File: config.mk
export PLATFORM = asap7
export DESIGN_NAME = dispatch_scheduler
export DESIGN_NICKNAME = d
export VERILOG_FILES = /design/src/rtl/dispatch_scheduler.sv
export SDC_FILE = /design/constraint.sdc
export NUM_CORES = 1
export LEC_CHECK = 0
export BUFFER_PORTS_ARGS = -buffer_cell BUFx2_ASAP7_75t_R
export CELL_PAD_IN_SITES_DETAIL_PLACEMENT = 1
export CELL_PAD_IN_SITES_GLOBAL_PLACEMENT = 1
export CORE_ASPECT_RATIO = 0.7
export CORE_MARGIN = 1
export CORE_UTILIZATION = 43
export CORNER = TC
export CTS_BUF_LIST = BUFx8_ASAP7_75t_R
export DETAILED_ROUTE_END_ITERATION = 8
export HOLD_SLACK_MARGIN = 15.0
export PLACE_DENSITY_LB_ADDON = 0.3
export SYNTH_ARGS = -nofsm -noshare
export SYNTH_HDL_FRONTEND = slang
export SYNTH_SLANG_ARGS = --single-unit
File: constraint.sdc
# times in ps, capacitances in fF
create_clock -name clk -period 430 [get_ports clk]
set_input_delay 64.5 -clock clk [delete_from_list [all_inputs] [get_ports clk]]
set_output_delay 64.5 -clock clk [all_outputs]
set_load 5 [all_outputs]
File: src/rtl/dispatch_scheduler.sv
// In-order dispatch controller: classifies the queue head, checks station and ROB
// credits, then pops and records the dispatch or blocks the whole queue.
module dispatch_scheduler #(
    parameter int INT_DEPTH  = 4,
    parameter int FADD_DEPTH = 3,
    parameter int FMUL_DEPTH = 2,
    parameter int LSB_DEPTH  = 4,
    parameter int ROB_DEPTH  = 16,
    parameter int ROB_TAG_W  = 4
) (
    input  logic                 clk,
    input  logic                 reset,
    input  logic                 head_valid,
    input  logic [3:0]           head_major,
    input  logic                 stall_in,
    input  logic                 rs_free_int,
    input  logic                 rs_free_fadd,
    input  logic                 rs_free_fmul,
    input  logic                 rs_free_lsb,
    input  logic                 rob_retire,
    output logic                 head_pop,
    output logic                 disp_valid,
    output logic [1:0]           disp_rs,
    output logic [ROB_TAG_W-1:0] disp_rob_tag,
    output logic                 stall_out,
    output logic                 credit_err
);

    localparam int MAX_D01 = (INT_DEPTH > FADD_DEPTH) ? INT_DEPTH : FADD_DEPTH;
    localparam int MAX_D23 = (FMUL_DEPTH > LSB_DEPTH) ? FMUL_DEPTH : LSB_DEPTH;
    localparam int MAX_D   = (MAX_D01 > MAX_D23) ? MAX_D01 : MAX_D23;
    localparam int CW      = $clog2(MAX_D + 1);
    localparam int RCW     = ROB_TAG_W + 1;

    // Station index order matches the disp_rs encoding: INT, FADD, FMUL, LSB.
    function automatic logic [CW-1:0] depth_of(input int s);
        case (s)
            0:       depth_of = CW'(INT_DEPTH);
            1:       depth_of = CW'(FADD_DEPTH);
            2:       depth_of = CW'(FMUL_DEPTH);
            default: depth_of = CW'(LSB_DEPTH);
        endcase
    endfunction

    logic [CW-1:0]        credit_q [4];
    logic [CW-1:0]        credit_d [4];
    logic [RCW-1:0]       rob_count_q;
    logic [RCW-1:0]       rob_count_d;
    logic [ROB_TAG_W-1:0] alloc_ptr_q;
    logic                 vld_p1;
    logic [1:0]           rs_p1;
    logic [ROB_TAG_W-1:0] tag_p1;
    logic                 err_q;
    logic                 err_set;

    logic       is_nop;
    logic [1:0] cls;
    logic       ready;
    logic       fire;
    logic       alloc;
    logic [3:0] free_vec;

    assign free_vec = {rs_free_lsb, rs_free_fmul, rs_free_fadd, rs_free_int};

    always_comb begin
        is_nop = 1'b0;
        cls    = 2'b00;
        case (head_major)
            4'h4:       cls    = 2'b01;
            4'h5:       cls    = 2'b10;
            4'h6, 4'h7: cls    = 2'b11;
            4'hF:       is_nop = 1'b1;
            default:    cls    = 2'b00;
        endcase
    end

    // Readiness uses only registered counts, so same-cycle frees cannot bypass.
    assign ready = is_nop | ((credit_q[cls] != '0) & (rob_count_q < RCW'(ROB_DEPTH)));
    assign fire  = head_valid & ~stall_in & ~reset & ready;
    assign alloc = fire & ~is_nop;

    assign head_pop  = fire;
    assign stall_out = head_valid & ~stall_in & ~reset & ~ready;

    always_comb begin
        err_set = 1'b0;
        for (int s = 0; s < 4; s++) begin
            credit_d[s] = credit_q[s];
            if (free_vec[s] && (credit_q[s] == depth_of(s))) begin
                err_set = 1'b1;
            end else if (free_vec[s] && !(alloc && (cls == 2'(s)))) begin
                credit_d[s] = credit_q[s] + CW'(1);
            end else if (!free_vec[s] && alloc && (cls == 2'(s))) begin
                credit_d[s] = credit_q[s] - CW'(1);
            end
        end

        rob_count_d = rob_count_q;
        case ({alloc, rob_retire})
            2'b10: rob_count_d = rob_count_q + RCW'(1);
            2'b01: begin
                if (rob_count_q == '0) err_set = 1'b1;
                else                   rob_count_d = rob_count_q - RCW'(1);
            end
            default: rob_count_d = rob_count_q;
        endcase
    end

    // Stage p1: dispatch record, one cycle after the pop decision.
    always_ff @(posedge clk) begin
        if (reset) begin
            for (int s = 0; s < 4; s++) credit_q[s] <= depth_of(s);
            rob_count_q <= '0;
            alloc_ptr_q <= '0;
            vld_p1      <= 1'b0;
            rs_p1       <= 2'b00;
            tag_p1      <= '0;
            err_q       <= 1'b0;
        end else begin
            for (int s = 0; s < 4; s++) credit_q[s] <= credit_d[s];
            rob_count_q <= rob_count_d;
            vld_p1      <= alloc;
            err_q       <= err_q | err_set;
            if (alloc) begin
                rs_p1       <= cls;
                tag_p1      <= alloc_ptr_q;
                alloc_ptr_q <= alloc_ptr_q + ROB_TAG_W'(1);
            end
        end
    end

    assign disp_valid   = vld_p1;
    assign disp_rs      = rs_p1;
    assign disp_rob_tag = tag_p1;
    assign credit_err   = err_q;

endmodule

Yosys cells after proc, flatten, opt, wreduce, memory -nomap -nowiden. Memories as Yosys holds them, arrays and structs flattened. Cells that the tools add are included.

Add/sub/neg operators: 11. Multiply operators: 0. Divide/modulo/power cells: 0. Order comparisons: 1. Eq/ne operators: 15. Shifts and indexed selects: 0. Mux-type cells: 29. Bitwise operators: 16. Reduce and logical (&&, ||, !) cells: 34.

Operators by type and width (number): 2-to-1 mux 3 bit (16); logical AND 1 bit (20); == test 4 x 3 -> 1 bit, second input constant (4); adder 3 x 1 -> 3 bit, second input constant (4); subtractor 3 x 1 -> 3 bit, second input constant (4); 2-to-1 mux 1 bit (10); case mux 5 bit (2 select lines) (1); logical NOT 1 bit (8); AND 1 bit (6); == test 2 bit, second input constant (3); == test 3 x 2 -> 1 bit, second input constant (2); == test 3 bit, second input constant (2); bitwise OR 1 bit (6); case mux 2 bit (3 select lines) (1); adder 5 x 1 -> 5 bit, second input constant (1); logical NOT 5 bit (1); < comparator 5 bit, second input constant (1); 2-to-1 mux 5 bit (1); subtractor 5 x 1 -> 5 bit, second input constant (1); adder 4 x 1 -> 4 bit, second input constant (1); == test 2 x 1 -> 1 bit, second input constant (2); == test 4 bit, second input constant (1); NOT 1 bit (4); nonzero test 3 bit (1); other kinds (5) (5).

Flip-flop bits (word level): 17. Bits in latches: 0. RAM bits: 12. ROM bits: 0. Word-level logic and storage cells: 113. Memories: 1.

Memories: credit_q (words 4, width 3, read ports 5, clocked after memory_dff 0, wr ports 4, RTL line 45) `logic [CW-1:0] credit_q [4];`.

Logic depth before layout (Yosys ltp). Gate-level depths: netlist of the first run. An unclocked memory read counts as a cell.

Depth in word-level cells: 15. Gate-level depth with buffers: 13. Mapped depth without buffers: 11.

Least setup slack after synthesis of the first run. Ideal clock, no wire load.

Path kind: reg2reg. Start point: memory credit_q[3][0] (netlist name). End point: register rob_count_q[4]. Setup time: 17.4 ps. Arrival: 398.3 ps. Required time: 412.6 ps. Slack: 14.4 ps. Stages on the path, launching flop included: 13. Buffers on the path: 1. Cells stage by stage: DFFHQNx1 AND2x2 AND5x1 NOR3x1 NAND2x1 BUFx2 AND2x2 FAx1 AND2x2 AND3x1 AO22x1 XNOR2x2 AND2x2.

RTL lines: start: declaration (RTL line 45); end signal: assignment (RTL line 121) `rob_count_q <= rob_count_d;`; end: declaration (RTL line 47) `logic [RCW-1:0] rob_count_q;`.

==> flow_summary_export.csv, run 1 <==
group,metric,value,unit
sta,final_min_period_over_clock_period,90.9,%
layout,syn_to_final_growth,15.3,%
logic_synthesis,yosys_warnings,1,
status,outcome,"finished, final reports clean",
detailed_routing,ant_nets,0,
clocking,cts_root_buffer_type,"BUFx8_ASAP7_75t_R",
clocking,clock_tree_from_tritoncts,"built",
layout,num_antenna_cells,0,
clocking,postCtsResizedCells,0,
die,start_util,44.3,%
logic_synthesis,ys_types,32,
setup_path,critical_path_source_type,"flip-flop",
setup_path,worstSetupEndpointType,"flip-flop",
sta,finalHoldViolCount,0,
logic_synthesis,seq_area_frac_synth,31.4,%
clocking,clock_path_buffers,2,
worst_hold_path,timing.hold.worst.class,"in -> reg",
die,pin_count,23,
setup_path,critical_path_fanout_max,6,
sta,post_layout_minimum_cycle_time,391,ps
placement,dp_hpwl,425,um
setup_path,timing.critical_path.arrival,432,ps
logic_synthesis,dominantRegCellSynth,"DFFHQNx1_ASAP7_75t_R",
clocking,cts_setup_buffers,0,
detailed_routing,dr.pass1.iters,2,
sta,tightest_slew,191,ps
power,worst_ir_drop_vdd,2.02,mV
worst_hold_path,hold_depth,3,
clocking,cts.htree.levels,2,
detailed_routing,postRouteWirelength,543,um
setup_path,setup.worst_path.class,"reg -> reg",
logic_synthesis,syn-mean-instance-area,0.120,um^2
sta,slew-limit-headroom,40.2,%
placement,dp_worst_setup_slack,20.7,ps
worst_hold_path,hp-start,"reset",
setup_path,cpMostUsedCell,"AND2x2_ASAP7_75t_R",
logic_synthesis,nets_in_the_synthesized_netlist,240,
sta,report.final.setup_viol,0,
placement,routabilityCongestion,0.508,
setup_path,crit_path_buf_inv_count,1,
die,width_of_the_die,11.5,um
job,max_cap_viol_count,0,
clocking,tritoncts.num_buffers,5,
setup_path,worst_r2r_endpoint,"rob_count_q[4]$_SDFFE_PP0P_",
die,coreArea,60.9,um^2
placement,place.port_buffers,22,
clocking,clock_latency,47,ps
die,design.die.area,98.9,um^2
setup_path,worst_r2r_path_depth,11,
sta,fmax,2560,MHz
global_routing,total_congestion_overflow_after_global_routing,0,
detailed_routing,drt_iter0_markers,20,
global_routing,grt_util_all_layers,7.08,%
sta,fin_setup_tns,0,ps
sta,slew_violations,0,
setup_path,path_delay_family,"simple AND/OR/NAND/NOR gates",
detailed_routing,vias_per_cell,6.71,
clocking,cts_sinks,29,
logic_synthesis,synthesis_stage_register_bit_count,29,
sta,clock_skew,2.05,ps
logic_synthesis,netlist_area,27.0,um^2
layout,num-nets-final,269,
setup_path,critical_path_depth,11,
setup_path,worst_ep_required_time,472,ps
worst_hold_path,timing.hold.worst_endpoint,"credit_q[0][0]$_SDFFE_PP0P_",
sta,unrepaired_setup_endpoints_after_global_routing,"no",
detailed_routing,routedWlPerCell,1.79,um
die,chipHeight,8.62,um
setup_path,r2r-start,"credit_q[2][0]$_SDFFE_PP0P_",
global_routing,grt_max_degree,28,
clocking,postCtsHoldBufs,0,
setup_path,critical_path.cell_chain,"AND3x1 -> AND5x1 -> NOR3x1 -> NAND2x1 -> AND2x2 -> FAx1 -> OR4x1 -> INVx1 -> AO22x1 -> XNOR2x2 -> AND2x2",
setup_path,ff2ff_setup_slack,39,ps
global_routing,first_global_vias,1925,
die,placement_rows,24,
power,p_leak,28.1,nW
sta,final.setup.worst_slack,39.3,ps
clocking,clock_slew_at_reported_path_ffs,15,ps
detailed_routing,routed-via-count,2034,
detailed_routing,remaining_drc_errors,0,
logic_synthesis,post_synth_inst_count,225,
power,powerDensity,8460,mW/mm^2
global_routing,grt_first_pass_wirelength,903,um
setup_path,critPathMaxStageDelay,63,ps
setup_path,critical_path.slowest_cell,"DFFHQNx1_ASAP7_75t_R",
logic_synthesis,async_reset_ff_share,0,%
layout,post_route_cells_drive_above_1_share,32.5,%
[cells in the final DEF, fill, tap and decap left out, drive strengths merged, types with 9 or more instances in the layout]
cell | synthesis | final
AND2 | 17 | 17
DFFHQN | 29 | 29
INV | 40 | 42
OR3 | 15 | 15
AND3 | 16 | 16
NOR2 | 9 | 9
NAND2 | 10 | 10
AND4 | 10 | 10
XNOR2 | 9 | 9
BUF | 9 | 37
[tightest hold or removal path, cell delays in order]
cell                 delay (ps)
BUFx2_ASAP7_75t_R            17
BUFx3_ASAP7_75t_R            26
AOI21x1_ASAP7_75t_R          10
[sequential cells by signal, indices dropped and copies added, names as in the netlist]
register,cells
rob_count_q,5
credit_q,12
disp_valid,1
disp_rs,2
alloc_ptr_q,4
credit_err,1
disp_rob_tag,4
[cell usage after synthesis (all sizes together) (2+ instances only)]
library cell / n / area [um^2]
NAND2: 10 / 0.875
OA21: 6 / 0.612
DFFHQN: 29 / 8.46
AOI22: 5 / 0.729
AND5: 3 / 0.350
AO21: 6 / 0.525
OAI21: 3 / 0.350
FA: 2 / 0.408
AO22: 2 / 0.262
NOR3: 4 / 0.642
BUF: 9 / 0.875
AND3: 16 / 1.40
INV: 40 / 1.75
OR4: 8 / 0.831
OA211: 7 / 0.816
XNOR2: 9 / 1.47
NOR2: 9 / 0.787
AND4: 10 / 1.02
OR2: 3 / 0.262
OR3: 15 / 1.31
AND2: 17 / 1.55
AOI21: 6 / 0.700
[final cells by class]
class	count	area (um^2)
tap	48	1.40
clock buffer	6	1.05
clock inverter	2	0.160
sequential	29	8.46
multi-input combinational	147	15.9
timing repair buffer	31	2.39
inverter	40	1.75
fill	458	29.8
[how the worst max path moves through the flow]
stage,slack [ps],start,endpoint
final,39,credit_q[2][0]$_SDFFE_PP0P_,rob_count_q[4]$_SDFFE_PP0P_
after global routing,24,credit_q[2][0]$_SDFFE_PP0P_,rob_count_q[4]$_SDFFE_PP0P_
after CTS,39,credit_q[2][0]$_SDFFE_PP0P_,rob_count_q[4]$_SDFFE_PP0P_
after detailed placement,21,head_major[3],rob_count_q[4]$_SDFFE_PP0P_
after global placement,26,head_major[3],rob_count_q[4]$_SDFFE_PP0P_
after floorplan,14,credit_q[3][0]$_SDFFE_PP0P_,rob_count_q[4]$_SDFFE_PP0P_
[per-layer routing]
layer	up-vias	global-route usage, %	part of all wire, %	wire [um]
M5	0	2.95	3.9	21
M6	0	0	0	0
M2	1101	17.5	45	247
M4	21	1.95	6.8	37
M1	818	-	-	-
M7	-	0	0	0
M3	94	12.3	44	237
[where the power goes]
group	leakage, nW	internal, mW	switching [mW]
registers	6.40	0.0930	0.00623
logic	20.1	0.0394	0.0423
clock network	1.61	0.0492	0.0326
total	28.1	0.182	0.0812
[metrics by stage]
stage	instance area, um^2	utilization [%]	power (mW)	hold WS, ps	instances
2_1_floorplan	27.0	-	0.171	63.6	225
3_3_place_gp	29.9	49.1	0.182	65.1	295
3_5_place_dp	29.9	49.1	0.183	65.3	295
4_1_cts	31.1	51.1	0.264	59.3	303
5_1_grt	31.1	51.1	0.271	61.0	303
6_report	31.1	51.1	0.263	59.3	303
[cell families after synthesis]
group | count (synthesis) | share of synthesized area, %
fa+ha+maj | 2 | 1.51
compound gates | 38 | 16.8
buf+inv | 49 | 9.73
flops | 29 | 31.4
simple gates | 97 | 34.5
xor+xnor | 10 | 6.06
No activity file was read; power rests on OpenSTA's default activity.
==> inputs of run 2 (changes only) <==
Settings changed: CELL_PAD_IN_SITES_DETAIL_PLACEMENT 1 to 2, CELL_PAD_IN_SITES_GLOBAL_PLACEMENT 1 to 2, CORE_UTILIZATION 43 to 35, CTS_CLUSTER_DIAMETER set to 15.
==> run 2 against run 1 <==
Non-clock buffer count increased by 1. Utilization decreased by 8.6 points. Clock skew decreased by 0.098 ps. Register-to-register slack improved by 2 ps. Fmax increased by 0.44%. Wire length increased by 15%. Clock power decreased by 12%. Largest power group unchanged.
==> flow_summary_export.csv, run 2 (synthesized netlist as in run 1, its figures left out) <==
group,metric,value,unit
status,outcome,"finished, final reports clean",
die,start_util,36.8,%
setup_path,critical_path_fanout_max,6,
layout,mostFrequentLayoutCell,"INVx1_ASAP7_75t_R",
power,powerDensity,8160,mW/mm^2
placement,dp_worst_setup_slack,19.4,ps
setup_path,setup.worst_path.class,"reg -> reg",
detailed_routing,remaining_drc_errors,0,
global_routing,first_global_vias,2024,
clocking,clock_latency,47,ps
detailed_routing,route.m3.wl,270,um
setup_path,worstSetupEndpointType,"flip-flop",
setup_path,critical_path_source_type,"flip-flop",
worst_hold_path,timing.hold.worst.class,"in -> reg",
global_routing,grt_max_degree,17,
layout,num-nets-final,270,
die,width_of_the_die,12.5,um
layout,max_flop_register,"credit_q",
clocking,clock_slew_at_reported_path_ffs,14,ps
sta,fin_setup_tns,0,ps
sta,final_min_period_over_clock_period,90.5,%
power,part_of_the_total_power_dissipated_in_combinational_logic,32.5,%
clocking,cts_root_buffer_type,"BUFx8_ASAP7_75t_R",
sta,hold-worst-slack,59.7,ps
power,power.share.switching,31.5,%
sta,clock_skew,1.95,ps
setup_path,worst_ep_required_time,473,ps
layout,mostFrequentLayoutCells,"INVx1_ASAP7_75t_R (40), DFFHQNx1_ASAP7_75t_R (29), BUFx2_ASAP7_75t_R (22)",
placement,dp_hpwl,486,um
power,worst_ir_drop_vdd,2.58,mV
layout,largest_reg_flops,12,
clocking,postCtsResizedCells,0,
placement,routabilityCongestion,0.539,
sta,final.setup.worst_slack,41.0,ps
job,max_cap_viol_count,0,
clocking,clock_tree_from_tritoncts,"built",
placement,place.port_buffers,22,
sta,fmax,2570,MHz
power,p_leak,27.9,nW
detailed_routing,postRouteWirelength,626,um
die,coreArea,73.2,um^2
placement,placed_cells,300,
layout,post_layout_nonfiller_instances,307,
layout,num_antenna_cells,0,
clocking,postCtsHoldBufs,0,
sta,report.final.setup_viol,0,
sta,tightest_slew,128,ps
clocking,cts.htree.levels,2,
layout,post_route_cells_drive_above_1_share,32.5,%
global_routing,grt_util_all_layers,7.02,%
die,placement_rows,26,
layout,syn_to_final_growth,15.3,%
setup_path,timing.critical_path.arrival,432,ps
layout,largestRegisters,"credit_q: 12 flops, rob_count_q: 5 flops",
sta,unrepaired_setup_endpoints_after_global_routing,"no",
power,net-switching-power,80.0,uW
die,chipHeight,9.34,um
global_routing,total_congestion_overflow_after_global_routing,0,
sta,finalHoldViolCount,0,
power,internal_power,174,uW
sta,slew-limit-headroom,60.1,%
clocking,clock_path_buffers,2,
sta,post_layout_minimum_cycle_time,389,ps
detailed_routing,routedWlPerCell,2.04,um
power,pwr-share-seq,39.1,%
detailed_routing,dr.max_layer_used,"M5",
clocking,cts_sinks,29,
clocking,tritoncts.num_buffers,5,
detailed_routing,dr.pass1.iters,2,
power,clock_power_share,28.4,%
detailed_routing,drt_iter0_markers,42,
clocking,cts_setup_buffers,0,
detailed_routing,routed-via-count,2093,
global_routing,grt_first_pass_wirelength,1010,um
layout,nFillCells,511,
detailed_routing,routed-wl-m4,37,um
sta,slew_violations,0,
detailed_routing,vias_per_cell,6.82,
die,design.die.area,117,um^2
detailed_routing,ant_nets,0,
detailed_routing,m2_length,294,um
die,pin_count,23,
run 2: changes by cell type in the layout (fill, tap and decap cells not counted):
cell | before | now
BUFx3_ASAP7_75t_R | 9 | 10
BUFx8_ASAP7_75t_R | 6 | 5
INVx2_ASAP7_75t_R | 0 | 1
INVx4_ASAP7_75t_R | 1 | 0
run 2: power groups by stage:
stage | combinational (mW) | sequential [mW] | clock [mW]
floorplan | 0.0699 | 0.101 | 0
global placement | 0.0818 | 0.101 | 0
detailed placement | 0.0823 | 0.102 | 0
CTS | 0.0830 | 0.0992 | 0.0731
global route | 0.0870 | 0.0995 | 0.0760
finish | 0.0825 | 0.0992 | 0.0720
run 2: metrics by stage:
stage | util [%] | area [um^2] | power, mW
floorplan | - | 27.0 | 0.171
global placement | 41.1 | 30.1 | 0.183
detailed placement | 41.1 | 30.1 | 0.184
CTS | 42.5 | 31.1 | 0.255
global route | 42.5 | 31.1 | 0.263
finish | 42.5 | 31.1 | 0.254
run 2: path summary, 6_finish.rpt:
kind | startpoint | endpoint | depth (start not counted) | slack (ps)
worst max-delay path | credit_q[2][0]$_SDFFE_PP0P_ | rob_count_q[4]$_SDFFE_PP0P_ | 11 | 41
worst min register to register | alloc_ptr_q[0]$_SDFFE_PP0P_ | alloc_ptr_q[0]$_SDFFE_PP0P_ | 2 | 67
worst max register to register | credit_q[2][0]$_SDFFE_PP0P_ | rob_count_q[4]$_SDFFE_PP0P_ | 11 | 41
worst min-delay path | reset | credit_q[0][0]$_SDFFE_PP0P_ | 3 | 60
run 2: final cells by class:
type                       count  area [um^2]  area share (%)
tap                           52         1.52            4.88
inverter                      40         1.75            5.63
multi-input combinational    147         15.9            51.1
clock inverter                 2        0.131           0.422
clock buffer                   5        0.875            2.81
timing repair buffer          32         2.48            7.97
sequential                    29         8.46            27.2
run 2: critical path, cell delays in order, from the launching register on:
cell and delay (ps):
DFFHQNx1_ASAP7_75t_R 62, AND3x1_ASAP7_75t_R 32, AND5x1_ASAP7_75t_R 50, NOR3x1_ASAP7_75t_R 23, NAND2x1_ASAP7_75t_R 29, AND2x2_ASAP7_75t_R 34, FAx1_ASAP7_75t_R 25, OR4x1_ASAP7_75t_R 43
INVx1_ASAP7_75t_R 9, AO22x1_ASAP7_75t_R 23, XNOR2x2_ASAP7_75t_R 35, AND2x2_ASAP7_75t_R 19
run 2: metal layers:
layer  vias up  track usage [%]
M1         819                -
M2        1163             17.6
M3          87             11.9
M4          24             2.45
M5           0             2.48
M6           0                0
M7           -                0
==> inputs of run 3 (changes only) <==
Settings changed: PLACE_DENSITY set to 0.86, PLACE_DENSITY_LB_ADDON 0.3 to not set, SETUP_SLACK_MARGIN set to 50.0.
==> run 3 against run 2 <==
Total power is 6.4% higher. Clock skew is 0.43 ps higher. Register-to-register slack better by 17 ps. Cell count is 2.9% higher. Largest cell class unchanged. Largest power group unchanged.
==> flow_summary_export.csv, run 3 (synthesized netlist as in run 1, its figures left out) <==
group,metric,value,unit
sta,slew_violations,0,
global_routing,first_global_vias,2155,
layout,syn_to_final_growth,21.5,%
layout,largestRegisters,"credit_q: 12 flops, rob_count_q: 5 flops",
detailed_routing,dr.pass1.iters,3,
sta,report.final.setup_viol,0,
layout,largest_reg_flops,12,
setup_path,critical_path_fanout_max,4,
clocking,cts_sinks,29,
setup_path,critical_path_source_type,"flip-flop",
clocking,cts_root_buffer_type,"BUFx8_ASAP7_75t_R",
detailed_routing,vias_per_cell,6.89,
setup_path,ff2ff_setup_slack,58,ps
detailed_routing,routed-via-count,2178,
global_routing,total_congestion_overflow_after_global_routing,0,
power,worst_ir_drop_vdd,2.67,mV
layout,post_layout_nonfiller_instances,316,
die,placement_rows,26,
global_routing,grt_first_pass_wirelength,1090,um
sta,fin_setup_tns,0,ps
detailed_routing,drt_iter0_markers,50,
clocking,cts.htree.levels,2,
die,width_of_the_die,12.5,um
setup_path,path_delay_family,"simple AND/OR/NAND/NOR gates",
layout,mostFrequentLayoutCells,"INVx1_ASAP7_75t_R (40), DFFHQNx1_ASAP7_75t_R (29), BUFx2_ASAP7_75t_R (22)",
global_routing,grt_util_all_layers,7.42,%
sta,fmax,2690,MHz
placement,dp_worst_setup_slack,13.4,ps
layout,multi_input_area,16.7,um^2
setup_path,setup.worst_path.class,"reg -> reg",
layout,post_route_cells_drive_above_1_share,37.9,%
setup_path,worst_ep_required_time,467,ps
power,powerDensity,8230,mW/mm^2
detailed_routing,routedWlPerCell,2.18,um
sta,clock_skew,2.37,ps
layout,total_area_of_sequential_cells,8.46,um^2
status,outcome,"finished, final reports clean",
global_routing,grt_max_degree,22,
clocking,clock_slew_at_reported_path_ffs,15,ps
placement,routabilityCongestion,0.548,
sta,finalHoldViolCount,0,
placement,placed_cells,299,
die,coreArea,73.2,um^2
layout,mostFrequentLayoutCell,"INVx1_ASAP7_75t_R",
setup_path,worstSetupEndpointType,"flip-flop",
detailed_routing,postRouteWirelength,689,um
sta,unrepaired_setup_endpoints_after_global_routing,"yes",
worst_hold_path,timing.hold.worst.class,"in -> reg",
clocking,clock_latency,47,ps
job,max_cap_viol_count,0,
layout,num_antenna_cells,0,
setup_path,crit_path_buf_inv_count,1,
clocking,postCtsHoldBufs,0,
clocking,clock_tree_from_tritoncts,"built",
setup_path,critical_path.slowest_cell,"DFFHQNx1_ASAP7_75t_R",
sta,post_layout_minimum_cycle_time,372,ps
setup_path,timing.critical_path.arrival,409,ps
clocking,clock_path_buffers,2,
die,pin_count,23,
die,design.die.area,117,um^2
layout,nFillCells,488,
sta,final.setup.worst_slack,58.4,ps
clocking,tritoncts.num_buffers,5,
setup_path,critPathMaxStageDelay,57,ps
detailed_routing,ant_nets,0,
sta,tightest_slew,177,ps
power,p_leak,30.3,nW
die,chipHeight,9.34,um
sta,slew-limit-headroom,44.8,%
setup_path,cpMostUsedCell,"AO21x1_ASAP7_75t_R",
layout,num-nets-final,278,
placement,instance_area_at_placement,30.7,um^2
layout,final_util,44.8,%
detailed_routing,remaining_drc_errors,0,
layout,max_flop_register,"credit_q",
sta,final_min_period_over_clock_period,86.4,%
placement,dp_hpwl,505,um
placement,place.port_buffers,22,
die,start_util,36.8,%
layout,final_cell_area,32.8,um^2
setup_path,critical_path.cell_chain,"AND3x1 -> AND5x2 -> NOR3x2 -> NAND2x2 -> INVx1 -> AO21x2 -> FAx1 -> OR3x1 -> AO21x1 -> AND4x1 -> AO21x1",
## run 3: changes by cell type in the layout (fill, tap and decap cells not counted), moves of 2 or more
cell / before / now
AND5x2_ASAP7_75t_R: 0 / 2
NOR3x1_ASAP7_75t_R: 4 / 2
AND5x1_ASAP7_75t_R: 3 / 1
BUFx3_ASAP7_75t_R: 10 / 18
NOR3x2_ASAP7_75t_R: 0 / 2
## run 3: where the power goes
group          internal, mW  total, mW  switching (mW)
sequential           0.0929     0.0985         0.00559
combinational        0.0434     0.0893          0.0458
clock                0.0492     0.0819          0.0327
total                 0.186      0.270          0.0841
## run 3: metrics by stage
| stage | total power, mW | hold WS, ps |
|---|---|---|
| final | 0.270 | 61.8 |
| after global routing | 0.278 | 63.6 |
| after CTS | 0.267 | 61.9 |
| after detailed placement | 0.184 | 67.0 |
| after global placement | 0.183 | 65.4 |
| after floorplan | 0.172 | 63.6 |
## run 3: worst reg2reg max path: cells and delay by family, from the launching register on
kind	cells	stage delay (ps)
buf+inv	1	16
compound gates	3	74
simple gates	6	183
flops	1	57
fa+ha+maj	1	33
## run 3: timing repair
action,CTS,global route
setup buffers,5,4
pin swaps,1,3
hold endpoints to repair,0,0
setup endpoints to repair,4,3
gates resized for setup,2,1
## run 3: per-layer routing
layer	wire length, um	track usage [%]	vias up
M1	-	-	833
M2	300	18.5	1210
M3	317	13.5	111
M4	55	2.31	24
M5	16	1.84	0
M6	0	0	0
M7	0	0	-
## run 3: path summary, 6_finish.rpt
path,endpoint,startpoint,cells past startpoint
worst max-delay path,credit_q[2][2]$_SDFFE_PP0P_,credit_q[2][2]$_SDFFE_PP0P_,11
worst min-delay path,rob_count_q[1]$_SDFFE_PP0P_,reset,3
worst max register to register,credit_q[2][2]$_SDFFE_PP0P_,credit_q[2][2]$_SDFFE_PP0P_,11
worst min register to register,alloc_ptr_q[0]$_SDFFE_PP0P_,alloc_ptr_q[0]$_SDFFE_PP0P_,2
## run 3: cell type report
class,count,share of cell area [%]
multi-input cells,147,50.8
flip-flops and latches,29,25.8
repair buffers,40,9.70
inverters,40,5.34
well taps,52,4.63
clock buffers,6,3.20
clock inverters,2,0.490
